**src/rtl/cpu_pkg.sv**
```systemverilog
// Shared definitions for the single-cycle computer's fetch path.
//   state_t         : fetch sequencer control states
//   WORD_W          : datapath / address word width
//   IMEM_DEPTH      : instruction memory depth in words
//   HALT_INSTR_WORD : instruction encoding that stops the sequencer
package cpu_pkg;

    localparam int WORD_W     = 32;
    localparam int IMEM_DEPTH = 128;

    localparam logic [WORD_W-1:0] HALT_INSTR_WORD = 32'hFFFF_FFFF;

    typedef enum logic [2:0] {
        ST_HALTED = 3'd0,
        ST_RUN    = 3'd1,
        ST_STEP   = 3'd2,
        ST_LOAD   = 3'd3,
        ST_FAULT  = 3'd4
    } state_t;

endpackage

```
**src/rtl/fetch_sequencer_pc_unit.sv**
```systemverilog
// Program counter register for the fetch sequencer.
// Ports:
//   clk, reset : clock, asynchronous active-high reset (pc -> RESET_PC)
//   advance    : a committed cycle; pc moves to pc+1 or the redirect target
//   redirect   : take target instead of pc+1 when advancing
//   target     : redirect word address
//   restart    : force pc back to RESET_PC (leaving program-load mode)
//   pc         : current program counter
//   in_range   : pc addresses a valid instruction memory word
module pc_unit
    import cpu_pkg::*;
#(
    parameter int                DEPTH    = IMEM_DEPTH,
    parameter logic [WORD_W-1:0] RESET_PC = '0
) (
    input  logic              clk,
    input  logic              reset,
    input  logic              advance,
    input  logic              redirect,
    input  logic [WORD_W-1:0] target,
    input  logic              restart,
    output logic [WORD_W-1:0] pc,
    output logic              in_range
);

    localparam logic [WORD_W-1:0] DEPTH_W = WORD_W'(DEPTH);

    logic [WORD_W-1:0] pc_reg;
    logic [WORD_W-1:0] pc_next;

    always_comb begin
        pc_next = pc_reg;
        if (restart) begin
            pc_next = RESET_PC;
        end else if (advance) begin
            // pc+1 wraps modulo 2^32; a wrapped or overrun pc is caught by
            // the range compare rather than here.
            pc_next = redirect ? target : pc_reg + WORD_W'(1);
        end
    end

    always_ff @(posedge clk or posedge reset) begin
        if (reset) begin
            pc_reg <= RESET_PC;
        end else begin
            pc_reg <= pc_next;
        end
    end

    assign pc       = pc_reg;
    assign in_range = (pc_reg < DEPTH_W);

endmodule

```
**src/rtl/fetch_sequencer.sv**
```systemverilog
// Fetch sequencer: owns the PC and sequences word-addressed fetch from the
// instruction memory, with run / halt / single-step control, branch
// redirect, datapath stall and a program-load mode for writing the memory
// while the core is halted.
// Ports:
//   clk, reset                    : clock, asynchronous active-high reset
//   run_req, halt_req, step_req   : control pulses
//   load_req                      : level, holds the sequencer in LOAD
//   load_valid/addr/data          : program-load write port
//   load_ready                    : high while in LOAD
//   stall                         : datapath hold, freezes pc and state
//   branch_taken, branch_target   : next-pc redirect on a committed cycle
//   imem_addr/we/wdata/rdata      : instruction memory (combinational read)
//   instr, instr_valid            : instruction to the datapath + commit
//   pc, halted, fault             : status
module fetch_sequencer
    import cpu_pkg::*;
#(
    parameter int                DEPTH      = IMEM_DEPTH,
    parameter logic [WORD_W-1:0] RESET_PC   = '0,
    parameter logic [WORD_W-1:0] HALT_INSTR = HALT_INSTR_WORD
) (
    input  logic              clk,
    input  logic              reset,
    input  logic              run_req,
    input  logic              halt_req,
    input  logic              step_req,
    input  logic              load_req,
    input  logic              load_valid,
    input  logic [WORD_W-1:0] load_addr,
    input  logic [WORD_W-1:0] load_data,
    output logic              load_ready,
    input  logic              stall,
    input  logic              branch_taken,
    input  logic [WORD_W-1:0] branch_target,
    output logic [WORD_W-1:0] imem_addr,
    output logic              imem_we,
    output logic [WORD_W-1:0] imem_wdata,
    input  logic [WORD_W-1:0] imem_rdata,
    output logic [WORD_W-1:0] instr,
    output logic              instr_valid,
    output logic [WORD_W-1:0] pc,
    output logic              halted,
    output logic              fault
);

    localparam logic [WORD_W-1:0] DEPTH_W = WORD_W'(DEPTH);

    state_t state_reg;
    state_t state_next;

    logic pc_in_range;
    logic fetching;
    logic is_halt_instr;
    logic commit;
    logic restart_pc;

    pc_unit #(
        .DEPTH    (DEPTH),
        .RESET_PC (RESET_PC)
    ) u_pc_unit (
        .clk      (clk),
        .reset    (reset),
        .advance  (commit),
        .redirect (branch_taken),
        .target   (branch_target),
        .restart  (restart_pc),
        .pc       (pc),
        .in_range (pc_in_range)
    );

    assign fetching      = (state_reg == ST_RUN) || (state_reg == ST_STEP);
    assign is_halt_instr = (imem_rdata == HALT_INSTR);
    assign commit        = fetching && !stall && pc_in_range && !is_halt_instr;
    assign restart_pc    = (state_reg == ST_LOAD) && !load_req;

    always_ff @(posedge clk or posedge reset) begin
        if (reset) begin
            state_reg <= ST_HALTED;
        end else begin
            state_reg <= state_next;
        end
    end

    always_comb begin
        state_next = state_reg;
        case (state_reg)
            ST_HALTED: begin
                // halt_req outranks everything and simply keeps us halted.
                if (halt_req) begin
                    state_next = ST_HALTED;
                end else if (load_req) begin
                    state_next = ST_LOAD;
                end else if (step_req) begin
                    state_next = ST_STEP;
                end else if (run_req) begin
                    state_next = ST_RUN;
                end
            end
            ST_RUN: begin
                if (!stall) begin
                    if (!pc_in_range) begin
                        state_next = ST_FAULT;
                    end else if (is_halt_instr) begin
                        state_next = ST_HALTED;
                    end else if (halt_req) begin
                        // The instruction in this cycle still commits.
                        state_next = ST_HALTED;
                    end
                end
            end
            ST_STEP: begin
                if (!stall) begin
                    state_next = pc_in_range ? ST_HALTED : ST_FAULT;
                end
            end
            ST_LOAD: begin
                if (!load_req) begin
                    state_next = ST_HALTED;
                end
            end
            ST_FAULT: begin
                state_next = ST_FAULT;
            end
            default: begin
                state_next = ST_HALTED;
            end
        endcase
    end

    // Outputs decode straight from the state register, so an asynchronous
    // reset drops a pending load write in the same instant.
    assign load_ready  = (state_reg == ST_LOAD);
    assign imem_addr   = load_ready ? load_addr : pc;
    assign imem_we     = load_ready && load_valid && (load_addr < DEPTH_W);
    assign imem_wdata  = load_data;
    assign instr       = imem_rdata;
    assign instr_valid = commit;
    assign halted      = (state_reg == ST_HALTED) || (state_reg == ST_FAULT);
    assign fault       = (state_reg == ST_FAULT);

endmodule
```
**config.mk**
```make
export PLATFORM = asap7
export DESIGN_NAME = fetch_sequencer
export DESIGN_NICKNAME = d
export VERILOG_FILES = /design/src/rtl/cpu_pkg.sv /design/src/rtl/fetch_sequencer_pc_unit.sv /design/src/rtl/fetch_sequencer.sv
export SDC_FILE = /design/constraint.sdc
export NUM_CORES = 1
export LEC_CHECK = 0
export ABC_AREA = 1
export BUFFER_PORTS_ARGS = -buffer_cell BUFx2_ASAP7_75t_R
export CORE_AREA = 1.5 1.5 14.1 14.3
export CORNER = TC
export DETAILED_ROUTE_END_ITERATION = 10
export DIE_AREA = 0 0 15.6 15.8
export GPL_ROUTABILITY_DRIVEN = 1
export GPL_TIMING_DRIVEN = 0
export MAX_ROUTING_LAYER = M5
export PLACE_DENSITY = 0.75
export SLEW_MARGIN = 25
export SYNTH_ARGS = -nofsm -noshare
export SYNTH_HDL_FRONTEND = slang
export SYNTH_SLANG_ARGS = --single-unit
```
**constraint.sdc**
```tcl
# times in ps, capacitances in fF
create_clock -name clk -period 640 [get_ports clk]
set_input_delay 64 -clock clk [delete_from_list [all_inputs] [get_ports clk]]
set_output_delay 64 -clock clk [all_outputs]
set_load 1 [all_outputs]
```
**asap7_excerpts/config.mk**
```make
# Some lines of asap7/config.mk
# A value set with ?= is a default, which the design's own settings replace.
export DONT_USE_CELLS          = *x1p*_ASAP7* *xp*_ASAP7*
export DONT_USE_CELLS          += SDF* ICG*
export IO_PLACER_H             ?= M4
export IO_PLACER_V             ?= M5
export MIN_ROUTING_LAYER       ?= M2
export MIN_CLK_ROUTING_LAYER   ?= M4
export MAX_ROUTING_LAYER       ?= M7
```
**asap7_excerpts/tech.lef**
```lef
# Some lines of asap7/lef/asap7_tech_1x_201209.lef
LAYER M2
  TYPE ROUTING ;
  DIRECTION HORIZONTAL ;
  WIDTH 0.018 ;
  PITCH 0.045 0.036 ;
END M2
LAYER M3
  TYPE ROUTING ;
  DIRECTION VERTICAL ;
  PITCH 0.036 ;
  WIDTH 0.018 ;
END M3
LAYER M4
  TYPE ROUTING ;
  DIRECTION HORIZONTAL ;
  PITCH 0.048 ;
  WIDTH 0.024 ;
END M4
LAYER M5
  TYPE ROUTING ;
  DIRECTION VERTICAL ;
  PITCH 0.048 ;
  WIDTH 0.024 ;
END M5
LAYER M6
  TYPE ROUTING ;
  DIRECTION HORIZONTAL ;
  PITCH 0.064 ;
  WIDTH 0.032 ;
END M6
LAYER M7
  TYPE ROUTING ;
  DIRECTION VERTICAL ;
  PITCH 0.064 ;
  WIDTH 0.032 ;
  TYPE ROUTING ;
  DIRECTION VERTICAL ;
END M7
# Some lines of asap7/lef/asap7sc7p5t_28_R_1x_220121a.lef
SITE asap7sc7p5t
  CLASS CORE ;
  SIZE 0.054 BY 0.270 ;
END asap7sc7p5t
```
**asap7_excerpts/setRC.tcl**
```tcl
# Some lines of asap7/setRC.tcl
# kohm/um and fF/um, for estimates until the routed wires are extracted.
set_layer_rc -layer M2 -resistance 4.62311E-02 -capacitance 1.84542E-01
set_layer_rc -layer M3 -resistance 3.63251E-02 -capacitance 1.53955E-01
set_layer_rc -layer M4 -resistance 2.03083E-02 -capacitance 1.89434E-01
set_layer_rc -layer M5 -resistance 1.93005E-02 -capacitance 1.71593E-01
set_layer_rc -layer M6 -resistance 1.18619E-02 -capacitance 1.76146E-01
set_layer_rc -layer M7 -resistance 1.25311E-02 -capacitance 1.47030E-01
set_wire_rc -signal -resistance 3.23151E-02 -capacitance 1.73323E-01
set_wire_rc -clock -resistance 5.13971E-02 -capacitance 1.44549E-01
```
**asap7_excerpts/cells.lib**
```liberty
/* An excerpt, not the whole library; the values are those that the flow read. Cells: for some kinds
   of gate, the type with the most total area after synthesis of the first run. Some cells of the
   worst setup path after layout of the first run are included. Delay tables are given for some arcs
   of that path, cut to the rows and columns near its slews and loads. All files have the units and
   conditions of the first. Everything else is left out. */
/* asap7/lib/NLDM/asap7sc7p5t_INVBUF_RVT_TT_nldm_220122.lib.gz */
library (asap7sc7p5t_INVBUF_RVT_TT_nldm_211120) {
  delay_model : table_lookup;
  capacitive_load_unit (1,ff);
  leakage_power_unit : "1pW";
  time_unit : "1ps";
  voltage_unit : "1V";
  nom_temperature : 25;
  nom_voltage : 0.7;
  operating_conditions (PVT_0P7V_25C) {
    process : 1;
    temperature : 25;
    voltage : 0.7;
  }
  lu_table_template (delay_template_7x7_x1) {
    variable_1 : input_net_transition;
    variable_2 : total_output_net_capacitance;
  }
  cell (BUFx2_ASAP7_75t_R) {
    area : 0.0729;
    leakage_power () {
      value : 136.426;
    }
    pin (Y) {
      direction : output;
      function : "A";
      max_capacitance : 92.16;
    }
    pin (A) {
      direction : input;
      capacitance : 0.534279;
    }
  }
  cell (BUFx6f_ASAP7_75t_R) {
    area : 0.1458;
    pin (Y) {
      direction : output;
      function : "A";
      max_capacitance : 184.32;
      timing () {
        related_pin : "A";
        timing_sense : positive_unate;
        timing_type : combinational;
        cell_fall (delay_template_7x7_x1) {
          index_1 ("20, 40");
          index_2 ("5.76, 11.52, 23.04");
          values ( \
            "23.4789, 27.2467, 33.9522", \
            "29.6023, 33.501, 40.2615" \
          );
        }
      }
    }
    pin (A) {
      direction : input;
      capacitance : 1.20287;
    }
  }
  cell (INVx3_ASAP7_75t_R) {
    area : 0.0729;
    pin (Y) {
      direction : output;
      function : "!A";
      max_capacitance : 92.16;
      timing () {
        related_pin : "A";
        timing_sense : negative_unate;
        timing_type : combinational;
        cell_fall (delay_template_7x7_x1) {
          index_1 ("40, 80");
          index_2 ("2.88, 5.76, 11.52");
          values ( \
            "14.5221, 19.9901, 28.1584", \
            "19.1248, 26.7309, 38.0251" \
          );
        }
      }
    }
    pin (A) {
      direction : input;
      capacitance : 1.76686;
    }
  }
}
/* asap7/lib/NLDM/asap7sc7p5t_OA_RVT_TT_nldm_211120.lib.gz */
library (asap7sc7p5t_OA_RVT_TT_nldm_211120) {
  cell (OAI21x1_ASAP7_75t_R) {
    area : 0.11664;
    leakage_power () {
      value : 140.085;
    }
    pin (Y) {
      direction : output;
      function : "(!A1 * !A2) + (!B)";
      max_capacitance : 46.08;
    }
    pin (A1) {
      direction : input;
      capacitance : 1.1124;
    }
    pin (A2) {
      direction : input;
      capacitance : 0.952497;
    }
    pin (B) {
      direction : input;
      capacitance : 1.25069;
    }
  }
}
/* asap7/lib/NLDM/asap7sc7p5t_SEQ_RVT_TT_nldm_220123.lib */
library (asap7sc7p5t_SEQ_RVT_TT_nldm_220123) {
  lu_table_template (delay_template_7x7) {
    variable_1 : input_net_transition;
    variable_2 : total_output_net_capacitance;
  }
  cell (DFFASRHQNx1_ASAP7_75t_R) {
    area : 0.37908;
    leakage_power () {
      value : 288.555;
    }
    pin (QN) {
      direction : output;
      function : "IQN";
      max_capacitance : 46.08;
      timing () {
        related_pin : "CLK";
        timing_sense : non_unate;
        timing_type : rising_edge;
        cell_fall (delay_template_7x7) {
          index_1 ("20, 40");
          index_2 ("2.88, 5.76");
          values ( \
            "72.3062, 85.7377", \
            "77.9739, 91.4094" \
          );
        }
      }
    }
    pin (CLK) {
      direction : input;
      capacitance : 0.462899;
    }
    pin (D) {
      direction : input;
      capacitance : 0.561679;
    }
    pin (RESETN) {
      direction : input;
      capacitance : 0.73979;
    }
    pin (SETN) {
      direction : input;
      capacitance : 1.07945;
    }
    ff (IQN,IQNN) {
      clear : "!SETN";
      clocked_on : "CLK";
      next_state : "!D";
      preset : "!RESETN";
    }
  }
}
/* asap7/lib/NLDM/asap7sc7p5t_SIMPLE_RVT_TT_nldm_211120.lib.gz */
library (asap7sc7p5t_SIMPLE_RVT_TT_nldm_211120) {
  lu_table_template (delay_template_7x7_x1) {
    variable_1 : input_net_transition;
    variable_2 : total_output_net_capacitance;
  }
  cell (AND2x4_ASAP7_75t_R) {
    area : 0.1458;
    pin (Y) {
      direction : output;
      function : "(A * B)";
      max_capacitance : 184.32;
      timing () {
        related_pin : "A";
        timing_sense : positive_unate;
        timing_type : combinational;
        cell_fall (delay_template_7x7_x1) {
          index_1 ("5, 10, 20, 40");
          index_2 ("2.88, 5.76");
          values ( \
            "19.2919, 22.3736", \
            "21.0385, 24.1266", \
            "24.7494, 27.8549", \
            "31.4456, 34.5488" \
          );
        }
      }
    }
    pin (A) {
      direction : input;
      capacitance : 1.02282;
    }
    pin (B) {
      direction : input;
      capacitance : 0.986417;
    }
  }
  cell (NAND2x1_ASAP7_75t_R) {
    area : 0.08748;
    leakage_power () {
      value : 91.2355;
    }
    pin (Y) {
      direction : output;
      function : "(!A) + (!B)";
      max_capacitance : 46.08;
    }
    pin (A) {
      direction : input;
      capacitance : 0.990183;
    }
    pin (B) {
      direction : input;
      capacitance : 0.990331;
    }
  }
  cell (NAND2x2_ASAP7_75t_R) {
    area : 0.1458;
    pin (Y) {
      direction : output;
      function : "(!A) + (!B)";
      max_capacitance : 92.16;
      timing () {
        related_pin : "A";
        timing_sense : negative_unate;
        timing_type : combinational;
        cell_rise (delay_template_7x7_x1) {
          index_1 ("40, 80, 160");
          index_2 ("2.88, 5.76, 11.52");
          values ( \
            "25.2834, 32.0861, 43.7188", \
            "34.6813, 43.8463, 58.3173", \
            "47.9293, 60.3941, 80.5302" \
          );
        }
      }
    }
    pin (A) {
      direction : input;
      capacitance : 1.92205;
    }
    pin (B) {
      direction : input;
      capacitance : 2.03952;
    }
  }
  cell (NOR2x1_ASAP7_75t_R) {
    area : 0.08748;
    leakage_power () {
      value : 82.0628;
    }
    pin (Y) {
      direction : output;
      function : "(!A * !B)";
      max_capacitance : 46.08;
    }
    pin (A) {
      direction : input;
      capacitance : 1.00136;
    }
    pin (B) {
      direction : input;
      capacitance : 1.01718;
    }
  }
  cell (NOR2x2_ASAP7_75t_R) {
    area : 0.1458;
    pin (Y) {
      direction : output;
      function : "(!A * !B)";
      max_capacitance : 92.16;
      timing () {
        related_pin : "A";
        timing_sense : negative_unate;
        timing_type : combinational;
        cell_fall (delay_template_7x7_x1) {
          index_1 ("20, 40");
          index_2 ("1.44, 2.88");
          values ( \
            "13.5865, 16.426", \
            "18.053, 21.9103" \
          );
        }
      }
    }
    pin (A) {
      direction : input;
      capacitance : 1.93079;
    }
    pin (B) {
      direction : input;
      capacitance : 2.05083;
    }
  }
}
```
* Word level (Yosys, flattened, before mapping) *
Cells that the tools add are included.

word-level totals
  register bits = 35
  bits of input ports = 137
  output and inout bits = 133
  word-level logic and storage cells = 45

operators by class
  add/sub/neg operators = 1
  order comparisons = 2
  equal/unequal tests = 10
  muxes and demuxes = 16
  reductions and logical operators = 14

operators by type and width
  operator                 number
  $mux W32                 4
  $lt A32 B8 Y1 const B    2
  $mux W3                  11
  $add A32 B1 Y32 const B  1
  $eq A32 B32 Y1 const B   1
  $pmux W3 S5              1
  $eq A3 B2 Y1 const B     2
  $logic_and A1 B1 Y1      6
  $ne A2 B2 Y1 const B     3
  $ne A5 B5 Y1 const B     1
  $reduce_and A5 Y1        1
  $ne A4 B4 Y1 const B     1
  $eq A3 B1 Y1 const B     1
  $eq A3 B3 Y1 const B     1
  $logic_not A1 Y1         3
  $logic_not A3 Y1         1
  $logic_or A1 B1 Y1       2
  $reduce_bool A2 Y1       1

* Depth between registers and ports, before layout *
Gate-level depths: netlist of the first run.

  word-level depth = 7
  depth in mapped cells = 12
  gate-level depth less buffers = 10

* Hierarchy *
Synthesis of the first run repeated with hierarchy kept, for this count alone.

second synthesis, totals
  cell total of the unflattened synthesis = 581
  area, all modules = 62.971 um^2

by module, submodules not included
  module           times used  cells an instance  area each (um^2)
  pc_unit          1           358                43.390
  fetch_sequencer  1           223                19.581

* Least setup slack after synthesis of the first run *
Ideal clock, no wire load.

  kind = register to output
  start = reg u_pc_unit.pc_reg[22] (netlist: u_pc_unit.pc[22])
  end = out instr_valid
  data arrival time = 262.5 ps
  required time = 576.0 ps
  setup slack = 313.5 ps
  cell stages (with the launch flop) = 10
  cell sequence = DFFASRHQNx1 -> NAND2x2 -> NOR2x2 -> AND2x4 -> NAND2x2 -> NOR2x2 -> AND2x4 -> NAND2x2 -> INVx3 -> BUFx6f

on the way
  word-level cells in the longest chain between the ends = 3

ends and longest elaborated chain
  what                               RTL line                       text
  from (decl)                        fetch_sequencer_pc_unit.sv:28  logic [WORD_W-1:0] pc_reg;
  from (signal assigned)             fetch_sequencer_pc_unit.sv:46  pc_reg <= pc_next;
  $lt A32 B8 Y1                      fetch_sequencer_pc_unit.sv:51  assign in_range = (pc_reg < DEPTH_W);
  $logic_and A1 B1 Y1 (2 in series)  fetch_sequencer.sv:74          assign commit = fetching && !stall && pc_in_range && !is_halt_instr;
  to (decl)                          fetch_sequencer.sv:41          output logic instr_valid,

Every way passes these cells.

* Worst setup path in the final report of the first run *
Same ends and word-level chain as after synthesis.

* Cells and area after synthesis of the first run, for the excerpt's cell types *
instances and area
  cell type                      number  area (um^2)
  DFFASRHQNx1                    35      13.268
  NAND2x1                        103     9.010
  NOR2x1                         98      8.573
  BUFx2                          77      5.613
  OAI21x1                        44      5.132
  BUFx6f                         18      2.624
  NAND2x2                        7       1.021
  NOR2x2                         4       0.583
  AND2x4                         2       0.292
  INVx3                          1       0.073
  types not in the excerpt (25)  218     20.354
  total                          607     66.543

* Cell delays on the worst setup path of the routed design of the first run *
With extracted wires. A load is pins plus wire; the timer also models wire resistance, so a delay can differ from the table's value at that load.

launch
  kind = register to output
  clock arrival at the launching flip-flop = 56.3 ps

arc by arc
  cell type    pins       edges         wire delay to the input (ps)  slew at the input (ps)  fanout  load capacitance (fF)  arc delay (ps)  arrival at the output (ps)
  DFFASRHQNx1  CLK to QN  rise to fall  0.0                           22.4                    4       5.39                   84.3            140.5
  NAND2x2      A to Y     fall to rise  1.0                           56.6                    2       3.00                   29.4            170.9
  NOR2x2       A to Y     rise to fall  0.2                           30.4                    2       1.84                   16.8            187.9
  AND2x4       A to Y     fall to fall  0.2                           16.3                    1       2.12                   22.5            210.6
  NAND2x2      B to Y     fall to rise  0.2                           8.5                     1       2.12                   11.2            221.9
  NOR2x2       B to Y     rise to fall  0.2                           18.1                    3       4.33                   16.4            238.5
  AND2x4       B to Y     fall to fall  0.9                           24.7                    2       3.15                   25.3            264.6
  NAND2x2      B to Y     fall to rise  0.2                           10.6                    7       11.10                  28.6            293.5
  INVx3        A to Y     rise to fall  0.3                           59.0                    7       8.81                   27.6            321.4
  BUFx6f       A to Y     fall to fall  1.1                           36.0                    10      14.08                  32.7            355.2
  BUFx2        A to Y     fall to fall  1.7                           23.6                    1       1.21                   24.5            381.3

at the end point
  data arrival time = 381.4 ps
  required time = 576.0 ps
  setup slack = 194.6 ps

==> metrics.md, run 1 <==
| Metric | Value |
|---|---|
| Distinct cells, synth | 35 |
| Post_cts resized | 0 |
| Slew HR | 49.1% |
| Row Count | 46 |
| Die width | 15.6 µm |
| Period utilisation layout | 69.6% |
| Crit path required time | 576 ps |
| Postcts setup bufs | 0 |
| RSZ-0062 raised after global routing | false |
| Pre-Repair DR Iteration Count | 3 |
| Via count | 5970 |
| Worst Setup Path Type | flip-flop to primary output |
| Synth top area cells | DFFASRHQNx1 (20%), NAND2x1 (14%), NOR2x1 (13%), BUFx2 (8.4%), OAI21x1 (7.7%) |
| Final net count | 1021 |
| Area Growth Syn to Fin | 33.4% |
| Simple-Gate Fraction of Synth Area | 40.5% |
| Post-Syn Area | 66.5 µm² |
| Vias in the first global route | 5900 |
| Final setup vio count | 0 |
| Slew Limit Fails | 0 |
| Root buf cell | BUFx4 |
| Ys Warns | 1 |
| First-pass GRT wire length | 3.02 mm |
| CP delay by family, top | simple AND/OR/NAND/NOR gates |
| Global Route Usage Sum | 12.6% |
| Post-synthesis compound-gate area fraction | 19.5% |
| Max clock buf depth | 2 |
| Detail Route Antenna Nets | 0 |
| Ys flop type | DFFASRHQNx1 |
| H-tree levels | 2 |
| Reg-to-reg critical path startpoint | u_pc_unit.pc[22] |
| Cell mode on critical path | NAND2x2 |
| Share of cells above drive strength 1 | 46.6% |
| Critical Path Source Type | flip-flop |
| Worst Path Max Fanout | 10 |
| Fmax | 2.24 GHz |
| Pwr/cell area | 4820 nW/µm² |
| CORE AREA | 156 µm² |
| Adder-cell share of the synthesized area | 0% |
| CP max-delay cell | DFFASRHQNx1 |
| Largest register FFs | 32 |
| HPWL Detailed | 1.75 mm |
| Via density | 6.11 |
| Total CTS buffers | 5 |
| Max incr delay on CP | 84 ps |
| Area share of xor/xnor cells in the synthesized design | 2.41% |
| Clock latency on the worst-skew pair | 57 ps |
| Setup_tns | 0 ps |
| Worst path bufs/invs | 3 |
| Post-synthesis sequential area ratio | 19.9% |
| Peak VDD IR | 1120 µV |
| Pin count of the biggest net entering global routing | 36 |
| Minimum clock period | 445 ps |
| Min-delay src | branch_target[15] |
| Fin Clk Skew | 4.28 ps |
| Hold/Removal Path Class | primary input to flip-flop |
| Number of I/O pins | 270 |
| PortBufs | 236 |
| Max-cap violations | 0 |
| DRC violations left | 0 |
| Post-synth ARST share | 100% |
| Crit path capture type | primary output |
| Placed Area | 87.9 µm² |
| CP Data Arrival Time | 381 ps |
| Total die area | 246 µm² |
| Largest family of logic cells by synthesized area | simple AND/OR/NAND/NOR gates |
| Per-cell routed wire length | 2.06 µm |
| Synth Instances | 607 |
| CTS clk-pin slew, worst paths | 23 ps |
| Final wirelength | 2.01 mm |
| Congestion Overflow GR | 0 |
| Finished Cell Area | 88.8 µm² |
| Worst-Margin Slew | 163 ps |
| GPL Wtd Cong | 0.622 |
| Initial Util | 42.6% |
| Seq cells post-synth | 35 |
| ANT cells | 0 |
| Initial DRC Count | 56 |
| CTS tree | built |
| Critical Path Start | u_pc_unit.pc[22] |
| Status | complete, no violations |
| Chip height | 15.8 µm |
| Fill count | 912 |
| # hold bufs at CTS | 0 |
| Crit path cell chain | NAND2x2 -> NOR2x2 -> AND2x4 -> NAND2x2 -> NOR2x2 -> AND2x4 -> NAND2x2 -> INVx3 -> BUFx6f -> BUFx2 |
| Synth area leader | DFFASRHQNx1 |
| Leak | 80.3 nW |
| Synth top area share | 19.9% |
| Final Hold Viols | 0 |
| Final core occ | 56.8% |
| Mean post-synth cell area | 0.110 µm² |
| CTS Sinks | 35 |
[final cells by class]
type / instances / area [µm²] / share of cell area [%]
inverter: 54 / 2.57 / 2.89
tie: 35 / 1.53 / 1.72
multi-input combinational: 415 / 41.5 / 46.8
tap: 92 / 2.68 / 3.02
clock buffer: 8 / 0.860 / 0.969
sequential: 35 / 13.3 / 14.9
timing repair buffer: 236 / 17.2 / 19.4
buffer: 102 / 9.14 / 10.3
[per-stage QoR]
| step | setup WS, ps | std cells | total power, W | hold slack (ps) |
|---|---|---|---|---|
| floorplan | 313 | 641 | 0.000305 | 63.4 |
| global placement | 260 | 969 | 0.000383 | 67.9 |
| detailed placement | 259 | 969 | 0.000385 | 68.3 |
| CTS | 194 | 977 | 0.000431 | 26.1 |
| global route | 181 | 977 | 0.000448 | 24.2 |
| finish | 195 | 977 | 0.000428 | 26.8 |
[cell usage after synthesis (2+ instances only)]
| library cell | n |
|---|---|
| OR4x1 | 9 |
| INVx1 | 46 |
| OAI21x1 | 44 |
| BUFx2 | 77 |
| OA211x2 | 2 |
| NAND2x1 | 103 |
| INVx2 | 5 |
| BUFx4f | 4 |
| AND3x1 | 12 |
| NOR3x1 | 2 |
| NAND2x2 | 7 |
| NAND3x1 | 10 |
| OR3x1 | 5 |
| AOI21x1 | 12 |
| XOR2x2 | 10 |
| OAI22x1 | 6 |
| AND2x4 | 2 |
| OR2x2 | 8 |
| AND2x2 | 9 |
| BUFx3 | 2 |
| DFFASRHQNx1 | 35 |
| OA21x2 | 14 |
| INVx4 | 2 |
| AND4x1 | 12 |
| NOR2x2 | 4 |
| AO21x1 | 42 |
| BUFx6f | 18 |
| NOR2x1 | 98 |
[cell usage in the layout (no fill, tap or decap), types with 4 or more instances in the layout]
master	count
AND2x2	9
AND3x1	12
AND4x1	12
AO21x1	42
AOI21x1	12
BUFx2	315
BUFx4	5
BUFx4f	4
BUFx6f	18
DFFASRHQNx1	35
INVx1	45
INVx2	6
NAND2x1	103
NAND2x2	7
NAND3x1	10
NOR2x1	98
NOR2x2	4
OA21x2	14
OAI21x1	44
OAI22x1	6
OR2x2	8
OR3x1	5
OR4x1	9
TIEHIx1	35
XOR2x2	10
[per-layer routing]
layer | GRT usage, % | routed length (µm)
M4 | 4.88 | 273
M7 | - | 0
M6 | - | 0
M2 | 20.6 | 733
M5 | 4.28 | 153
M3 | 17.9 | 851
[worst min-delay path, stage by stage]
cell and delay, ps:
BUFx2 16, NOR2x1 11, OAI21x1 9
[cells by family after synthesis]
logic type	count (synthesis)
DFF	35
other	1
xor gates and xnor gates	10
and+or+nand+nor	283
AOI/OAI and AO/OA	122
buffers and inverters	156
[final timing paths]
kind,slack (ps),end,depth (start not counted)
max in group asynchronous,564,u_pc_unit.pc[17],2
min in group asynchronous,42,u_pc_unit.pc[0],2
setup / recovery,195,instr_valid,10
hold reg to reg,68,u_pc_unit.pc[6],1
hold / removal,27,u_pc_unit.pc[15],3
setup reg to reg,295,u_pc_unit.pc[2],10
[power breakdown]
part,total (W),switching [W],internal (W)
Combinational,0.000293,0.000150,0.000143
Clock,0.0000463,0.0000226,0.0000237
Sequential,0.0000889,0.0000173,0.0000716
No activity file was read; power rests on OpenSTA's default activity.
==> inputs of run 2 (changes only) <==
--- a/config.mk
+++ b/config.mk
@@ -5,16 +5,16 @@
 export SDC_FILE = /design/constraint.sdc
 export NUM_CORES = 1
 export LEC_CHECK = 0
-export ABC_AREA = 1
+export ABC_AREA = 0
 export BUFFER_PORTS_ARGS = -buffer_cell BUFx2_ASAP7_75t_R
-export CORE_AREA = 1.5 1.5 14.1 14.3
+export CORE_AREA = 1.5 1.5 12.5 12.7
 export CORNER = TC
 export DETAILED_ROUTE_END_ITERATION = 10
-export DIE_AREA = 0 0 15.6 15.8
+export DIE_AREA = 0 0 14 14.2
 export GPL_ROUTABILITY_DRIVEN = 1
 export GPL_TIMING_DRIVEN = 0
 export MAX_ROUTING_LAYER = M5
-export PLACE_DENSITY = 0.75
+export PLACE_DENSITY = 0.78
 export SLEW_MARGIN = 25
 export SYNTH_ARGS = -nofsm -noshare
 export SYNTH_HDL_FRONTEND = slang
==> constraint.sdc (replaced) <==
# times in ps, capacitances in fF
create_clock -name clk -period 390 [get_ports clk]
set_input_delay 39 -clock clk [delete_from_list [all_inputs] [get_ports clk]]
set_output_delay 39 -clock clk [all_outputs]
set_load 1 [all_outputs]
==> metrics.md, run 2 <==
| Metric | Value |
|---|---|
| Critical Path Start | state_reg[0] |
| M2 Use GR | 20.2% (-0.41 points) |
| Critical Path Source Type | flip-flop |
| M4 usage | 5.76% (+0.88 points) |
| Ys flop type | DFFASRHQNx1 |
| Pwr/cell area | 9640 nW/µm² (+100%) |
| Worst Path Max Fanout | 10 (unchanged) |
| Pre-Repair DR Iteration Count | 4 (+1) |
| GPL Wtd Cong | 0.735 (+18%) |
| Distinct cells, synth | 33 (-5.7%) |
| Reg-to-reg critical path startpoint | u_pc_unit.pc[11] |
| HPWL Detailed | 1.49 mm (-15%) |
| Max-cap violations | 0 (unchanged) |
| DRC violations left | 0 (unchanged) |
| Period utilisation layout | 96.0% |
| Die width | 14 µm (-10%) |
| Detail Route Antenna Nets | 0 (unchanged) |
| Setup_tns | 0 ps (unchanged) |
| Initial DRC Count | 122 (+120%) |
| CTS Sinks | 35 (unchanged) |
| Fill count | 650 (-29%) |
| Synth Instances | 413 (-32%) |
| Worst-Margin Slew | 164 ps (+1.17 ps) |
| Fin Clk Skew | 3.54 ps (-0.738 ps) |
| Pin count of the biggest net entering global routing | 36 (unchanged) |
| Number of I/O pins | 270 (unchanged) |
| Clock latency on the worst-skew pair | 56 ps (about the same) |
| Min-delay src | branch_target[4] |
| Total CTS buffers | 5 (unchanged) |
| Ys Warns | 1 (unchanged) |
| Final Hold Viols | 0 (unchanged) |
| Minimum clock period | 374 ps |
| Crit path required time | 351 ps (-225 ps) |
| Via density | 6.49 (+6.2%) |
| Area Growth Syn to Fin | 48.5% |
| Crit path capture type | primary output |
| Worst Setup Path Type | flip-flop to primary output |
| Status | complete, no violations |
| H-tree levels | 2 (unchanged) |
| Share of cells above drive strength 1 | 58.3% (+12 points) |
| Max clock buf depth | 2 (unchanged) |
| Post-synth ARST share | 100% (unchanged) |
| Mean post-synth cell area | 0.111 µm² (+1.3%) |
| Row Count | 41 (-11%) |
| Most frequent cell after synthesis | BUFx2 |
| CTS tree | built |
| First-pass GRT wire length | 2.54 mm (-16%) |
| Largest register FFs | 32 (unchanged) |
| Root buf cell | BUFx4 |
| RSZ-0062 raised after global routing | false |
| Post-synthesis sequential area ratio | 28.9% (+9.0 points) |
| Seq cells post-synth | 35 (unchanged) |
| Final setup vio count | 0 (unchanged) |
| CP Data Arrival Time | 335 ps (-46 ps) |
| Final core occ | 56.1% (-0.69 points) |
| Global Route Usage Sum | 13.1% (+0.54 points) |
| Chip height | 14.2 µm (-10%) |
| Post-synth top cells | BUFx2 (78), INVx1 (55), AND2x2 (50), AO21x1 (46), DFFASRHQNx1 (35) |
| Hold/Removal Path Class | primary input to flip-flop |
| Synth top area cells | DFFASRHQNx1 (29%), BUFx2 (12%), AND2x2 (9.5%), AO21x1 (8.8%), INVx1 (5.2%) |
| Vias in the first global route | 5004 (-15%) |
| Busiest grt layer | M2 |
| Leak | 58.7 nW (-27%) |
| ANT cells | 0 (unchanged) |
| Most frequent cells in the layout | BUFx2 (315), INVx1 (53), AND2x2 (50) |
| PortBufs | 237 (+0.42%) |
| Per-cell routed wire length | 2.23 µm (+8.5%) |
| GR Util M3 | 18.9% (+0.97 points) |
| # placed instances | 766 (-21%) |
| Post-Syn Area | 45.9 µm² (-31%) |
| Post-Layout Cell Count | 775 (-21%) |
| Fmax | 2.67 GHz |
| Synth area leader | DFFASRHQNx1 |
| CORE AREA | 121 µm² (-22%) |
| Synth top area share | 28.9% (+9.0 points) |
| CTS clk-pin slew, worst paths | 22 ps (about the same) |
| Final net count | 829 (-19%) |
| Final wirelength | 1.73 mm (-14%) |
| Commonest non-fill, non-tap cell in the layout | BUFx2 |
| Via count | 5030 (-16%) |
| Congestion Overflow GR | 0 (unchanged) |
| Slew HR | 48.7% (-0.37 points) |
| Initial Util | 37.8% (-4.8 points) |
| Peak VDD IR | 4200 µV (+270%) |
| Slew Limit Fails | 0 (unchanged) |
| Total die area | 199 µm² (-19%) |
## run 2: cell types whose count changed after synthesis, moves of 9 or more
| cell | previous run | this run |
|---|---|---|
| AND2x2 | 9 | 50 |
| AO22x1 | 0 | 12 |
| AO32x1 | 1 | 14 |
| BUFx6f | 18 | 1 |
| INVx1 | 46 | 55 |
| NAND2x1 | 103 | 11 |
| NAND3x1 | 10 | 1 |
| NOR2x1 | 98 | 6 |
| OAI21x1 | 44 | 5 |
| OR4x1 | 9 | 19 |
| XOR2x2 | 10 | 1 |
## run 2: path summary, 6_finish.rpt
kind / slack [ps] / to / cells past startpoint
max in group asynchronous: 338 / u_pc_unit.pc[2] / 2
worst max-delay path: 16 / imem_addr[9] / 7
worst max register to register: 38 / u_pc_unit.pc[27] / 6
min in group asynchronous: 15 / u_pc_unit.pc[23] / 2
worst min register to register: 61 / u_pc_unit.pc[6] / 1
worst min-delay path: 2 / u_pc_unit.pc[4] / 3
## run 2: cell families after synthesis
group	Yosys count	synth area share, %
xor+xnor	2	0.699
other cells	1	0.0953
simple gates	136	28.0
compound gates	103	24.0
flops	35	28.9
buf+inv	136	18.3
## run 2: timing repair
item | CTS | global route
setup buffers | 0 | 1
endpoints found under the hold margin | 0 | 0
hold buffers | 0 | 0
endpoints found under the setup margin | 28 | 27
resized for setup | 1 | 0
## run 2: worst max-delay path: stages (launching register included)
cell         delay, ps
DFFASRHQNx1         80
OR3x1               38
BUFx2               31
INVx2               25
BUFx2               39
AND2x2              27
AO21x1              15
BUFx2               19
## run 2: metrics by stage
stage	hold WS (ps)	instance area (µm²)	total power, W	setup WS, ps
6_report	2.05	68.1	0.000657	15.8
5_1_grt	1.41	68.1	0.000684	1.34
4_1_cts	1.69	68.0	0.000657	10.8
3_5_place_dp	61.7	67.1	0.000577	42.6
3_3_place_gp	60.8	67.0	0.000573	44.7
2_1_floorplan	44.7	47.4	0.000422	60.2
## run 2: cell type report
type	count	area [µm²]	share of cell area, %
multi-input combinational	241	24.2	35.5
timing repair buffer	238	17.4	25.5
sequential	35	13.3	19.5
buffer	81	6.01	8.82
inverter	55	2.43	3.57
tap	82	2.39	3.51
tie	35	1.53	2.25
clock buffer	7	0.889	1.31
clock inverter	1	0.0729	0.107
## run 2: layer usage
layer	wire, µm	vias up
M1	-	1893
M2	571	2494
M3	726	495
M4	269	148
M5	163	0
M6	0	0
M7	0	-
## run 2: power breakdown
group / internal, W / leakage (nW) / switching, W / total, W
Sequential: 0.000137 / 5.28 / 0.0000448 / 0.000182
Combinational: 0.000216 / 52.2 / 0.000179 / 0.000394
Clock: 0.0000434 / 1.22 / 0.0000371 / 0.0000805
==> inputs of run 3 (changes only) <==
--- a/config.mk
+++ b/config.mk
@@ -12,7 +12,7 @@
 export DETAILED_ROUTE_END_ITERATION = 10
 export DIE_AREA = 0 0 14 14.2
 export GPL_ROUTABILITY_DRIVEN = 1
-export GPL_TIMING_DRIVEN = 0
+export GPL_TIMING_DRIVEN = 1
 export MAX_ROUTING_LAYER = M5
 export PLACE_DENSITY = 0.78
 export SLEW_MARGIN = 25
==> metrics.md, run 3 (synthesis results as in run 2) <==
| Metric | Value |
|---|---|
| HPWL Detailed | 1.29 mm (-13%) |
| First-pass GRT wire length | 2.26 mm (-11%) |
| Root buf cell | BUFx4 |
| Total CTS buffers | 5 (unchanged) |
| Pre-Repair DR Iteration Count | 4 (unchanged) |
| Setup_tns | 0 ps (unchanged) |
| WL M3 | 669 µm (-7.9%) |
| Final setup vio count | 0 (unchanged) |
| Crit path required time | 351 ps (about the same) |
| Worst R2R Path Depth | 6 (unchanged) |
| Peak VDD IR | 3990 µV (-5.0%) |
| Worst-Margin Slew | 151 ps (-13.4 ps) |
| Row Count | 41 (unchanged) |
| Initial DRC Count | 180 (+48%) |
| Slew Limit Fails | 0 (unchanged) |
| CTS Sinks | 35 (unchanged) |
| Final net count | 720 (-13%) |
| H-tree levels | 2 (unchanged) |
| ANT cells | 0 (unchanged) |
| Worst Path Max Fanout | 10 (unchanged) |
| Initial Util | 37.8% (unchanged) |
| Final Hold Viols | 0 (unchanged) |
| Vias in the first global route | 4590 (-8.3%) |
| Fin Clk Skew | 4.44 ps (+0.896 ps) |
| Pwr/cell area | 10500 nW/µm² (+8.5%) |
| Reg2reg setup slack | 31 ps (-7 ps) |
| WL M4 | 261 µm (-3.0%) |
| Largest register FFs | 32 (unchanged) |
| Minimum clock period | 376 ps (+2.18 ps) |
| WHS Endpoint | u_pc_unit.pc[4] |
| Reg-to-reg endpoint | u_pc_unit.pc[5] |
| Most frequent cells in the layout | BUFx2 (205), INVx1 (54), AND2x2 (50) |
| Total die area | 199 µm² (unchanged) |
| Per-cell routed wire length | 2.30 µm (+3.0%) |
| CTS tree | built |
| Via count | 4552 (-9.5%) |
| Detail Route Antenna Nets | 0 (unchanged) |
| Share of cells above drive strength 1 | 50.3% (-8.0 points) |
| Leak | 50.4 nW (-14%) |
| RSZ-0062 raised after global routing | false |
| Max-cap violations | 0 (unchanged) |
| Slew HR | 52.9% (+4.2 points) |
| PortBufs | 205 (-14%) |
| Crit path capture type | primary output |
| DRC violations left | 0 (unchanged) |
| Chip height | 14.2 µm (unchanged) |
| Final wirelength | 1.53 mm (-12%) |
| CP Data Arrival Time | 337 ps (+2 ps) |
| Reg-to-reg critical path startpoint | u_pc_unit.pc[11] |
| Status | complete, no violations |
| Die width | 14 µm (unchanged) |
| Critical Path Source Type | flip-flop |
| Min-delay src | branch_target[4] |
| Postcts setup bufs | 0 (unchanged) |
| Fmax | 2.66 GHz (-0.58%) |
| CTS clk-pin slew, worst paths | 23 ps (about the same) |
| Global Route Usage Sum | 11.7% (-1.5 points) |
| Max clock buf depth | 2 (unchanged) |
| Worst Setup Path Type | flip-flop to primary output |
| Period utilisation layout | 96.5% (+0.56 points) |
| Congestion Overflow GR | 0 (unchanged) |
| Via density | 6.83 (+5.3%) |
| Fill count | 656 (+0.92%) |
| Hold Crit Depth | 3 (unchanged) |
| Pin count of the biggest net entering global routing | 34 (-5.6%) |
| Clock latency on the worst-skew pair | 57 ps (about the same) |
| Number of I/O pins | 270 (unchanged) |
| Commonest non-fill, non-tap cell in the layout | BUFx2 |
| GPL Wtd Cong | 0.722 (-1.8%) |
| Hold/Removal Path Class | primary input to flip-flop |
| Final core occ | 49.5% (-6.7 points) |
| Area Growth Syn to Fin | 30.9% |
| CORE AREA | 121 µm² (unchanged) |
| M2 WL | 480 µm (-16%) |
run 3: where the power goes:
group	switching [W]	internal [W]
combinational	0.000170	0.000198
sequential	0.0000461	0.000137
clock	0.0000395	0.0000365
run 3: per-layer routing:
layer | global-route usage, % | vias up | share of wire (%)
M3 | 17.3 | 457 | 44
M4 | 5.74 | 148 | 17
M5 | 3.85 | 0 | 7.8
M7 | - | - | 0
M6 | - | 0 | 0
M1 | - | 1675 | -
M2 | 17.4 | 2272 | 31
run 3: timing repair:
item	in CTS	in global routing
endpoints found under the setup margin	0	20
hold buffers	0	0
endpoints found under the hold margin	0	0
gates resized for setup	0	1
run 3: final cells by class:
class                           count  area (µm²)  share of cell area (%)
Clock inverter                      2       0.175                   0.291
Clock buffer                        6       0.714                    1.19
Tap cell                           82        2.39                    3.98
Sequential cell                    35        13.3                    22.1
Multi-Input combinational cell    241        24.2                    40.2
Inverter                           55        2.42                    4.03
Timing Repair Buffer              210        15.4                    25.6
Tie cell                           35        1.53                    2.55
run 3: metrics by stage:
stage               setup WS (ps)  cells  power (W)  area [µm²]  hold WS [ps]
floorplan                    60.2    447   0.000422        47.4          44.7
detailed placement           38.3    658   0.000555        59.1          62.7
global route                 4.31    666   0.000655        60.0         0.210
CTS                          5.51    666   0.000630        60.0         0.945
global placement             46.8    658   0.000550        59.1          61.2
finish                       13.6    666   0.000628        60.0          1.97
run 3: how the worst max path moves through the flow:
stage | from | endpoint | slack (ps) | depth (start not counted)
final | state_reg[0] | instr_valid | 14 | 4
after global routing | state_reg[0] | instr_valid | 4 | 4
after CTS | state_reg[2] | imem_addr[30] | 6 | 7
after detailed placement | u_pc_unit.pc[11] | u_pc_unit.pc[5] | 38 | 6
after global placement | u_pc_unit.pc[11] | u_pc_unit.pc[5] | 47 | 6
after floorplan | u_pc_unit.pc[11] | u_pc_unit.pc[27] | 60 | 6
run 3: worst max-delay path, stage by stage, from the launching register on:
cell         delay (ps)
DFFASRHQNx1          80
XOR2x2               44
AND3x1               42
AND5x1               78
BUFx2                36
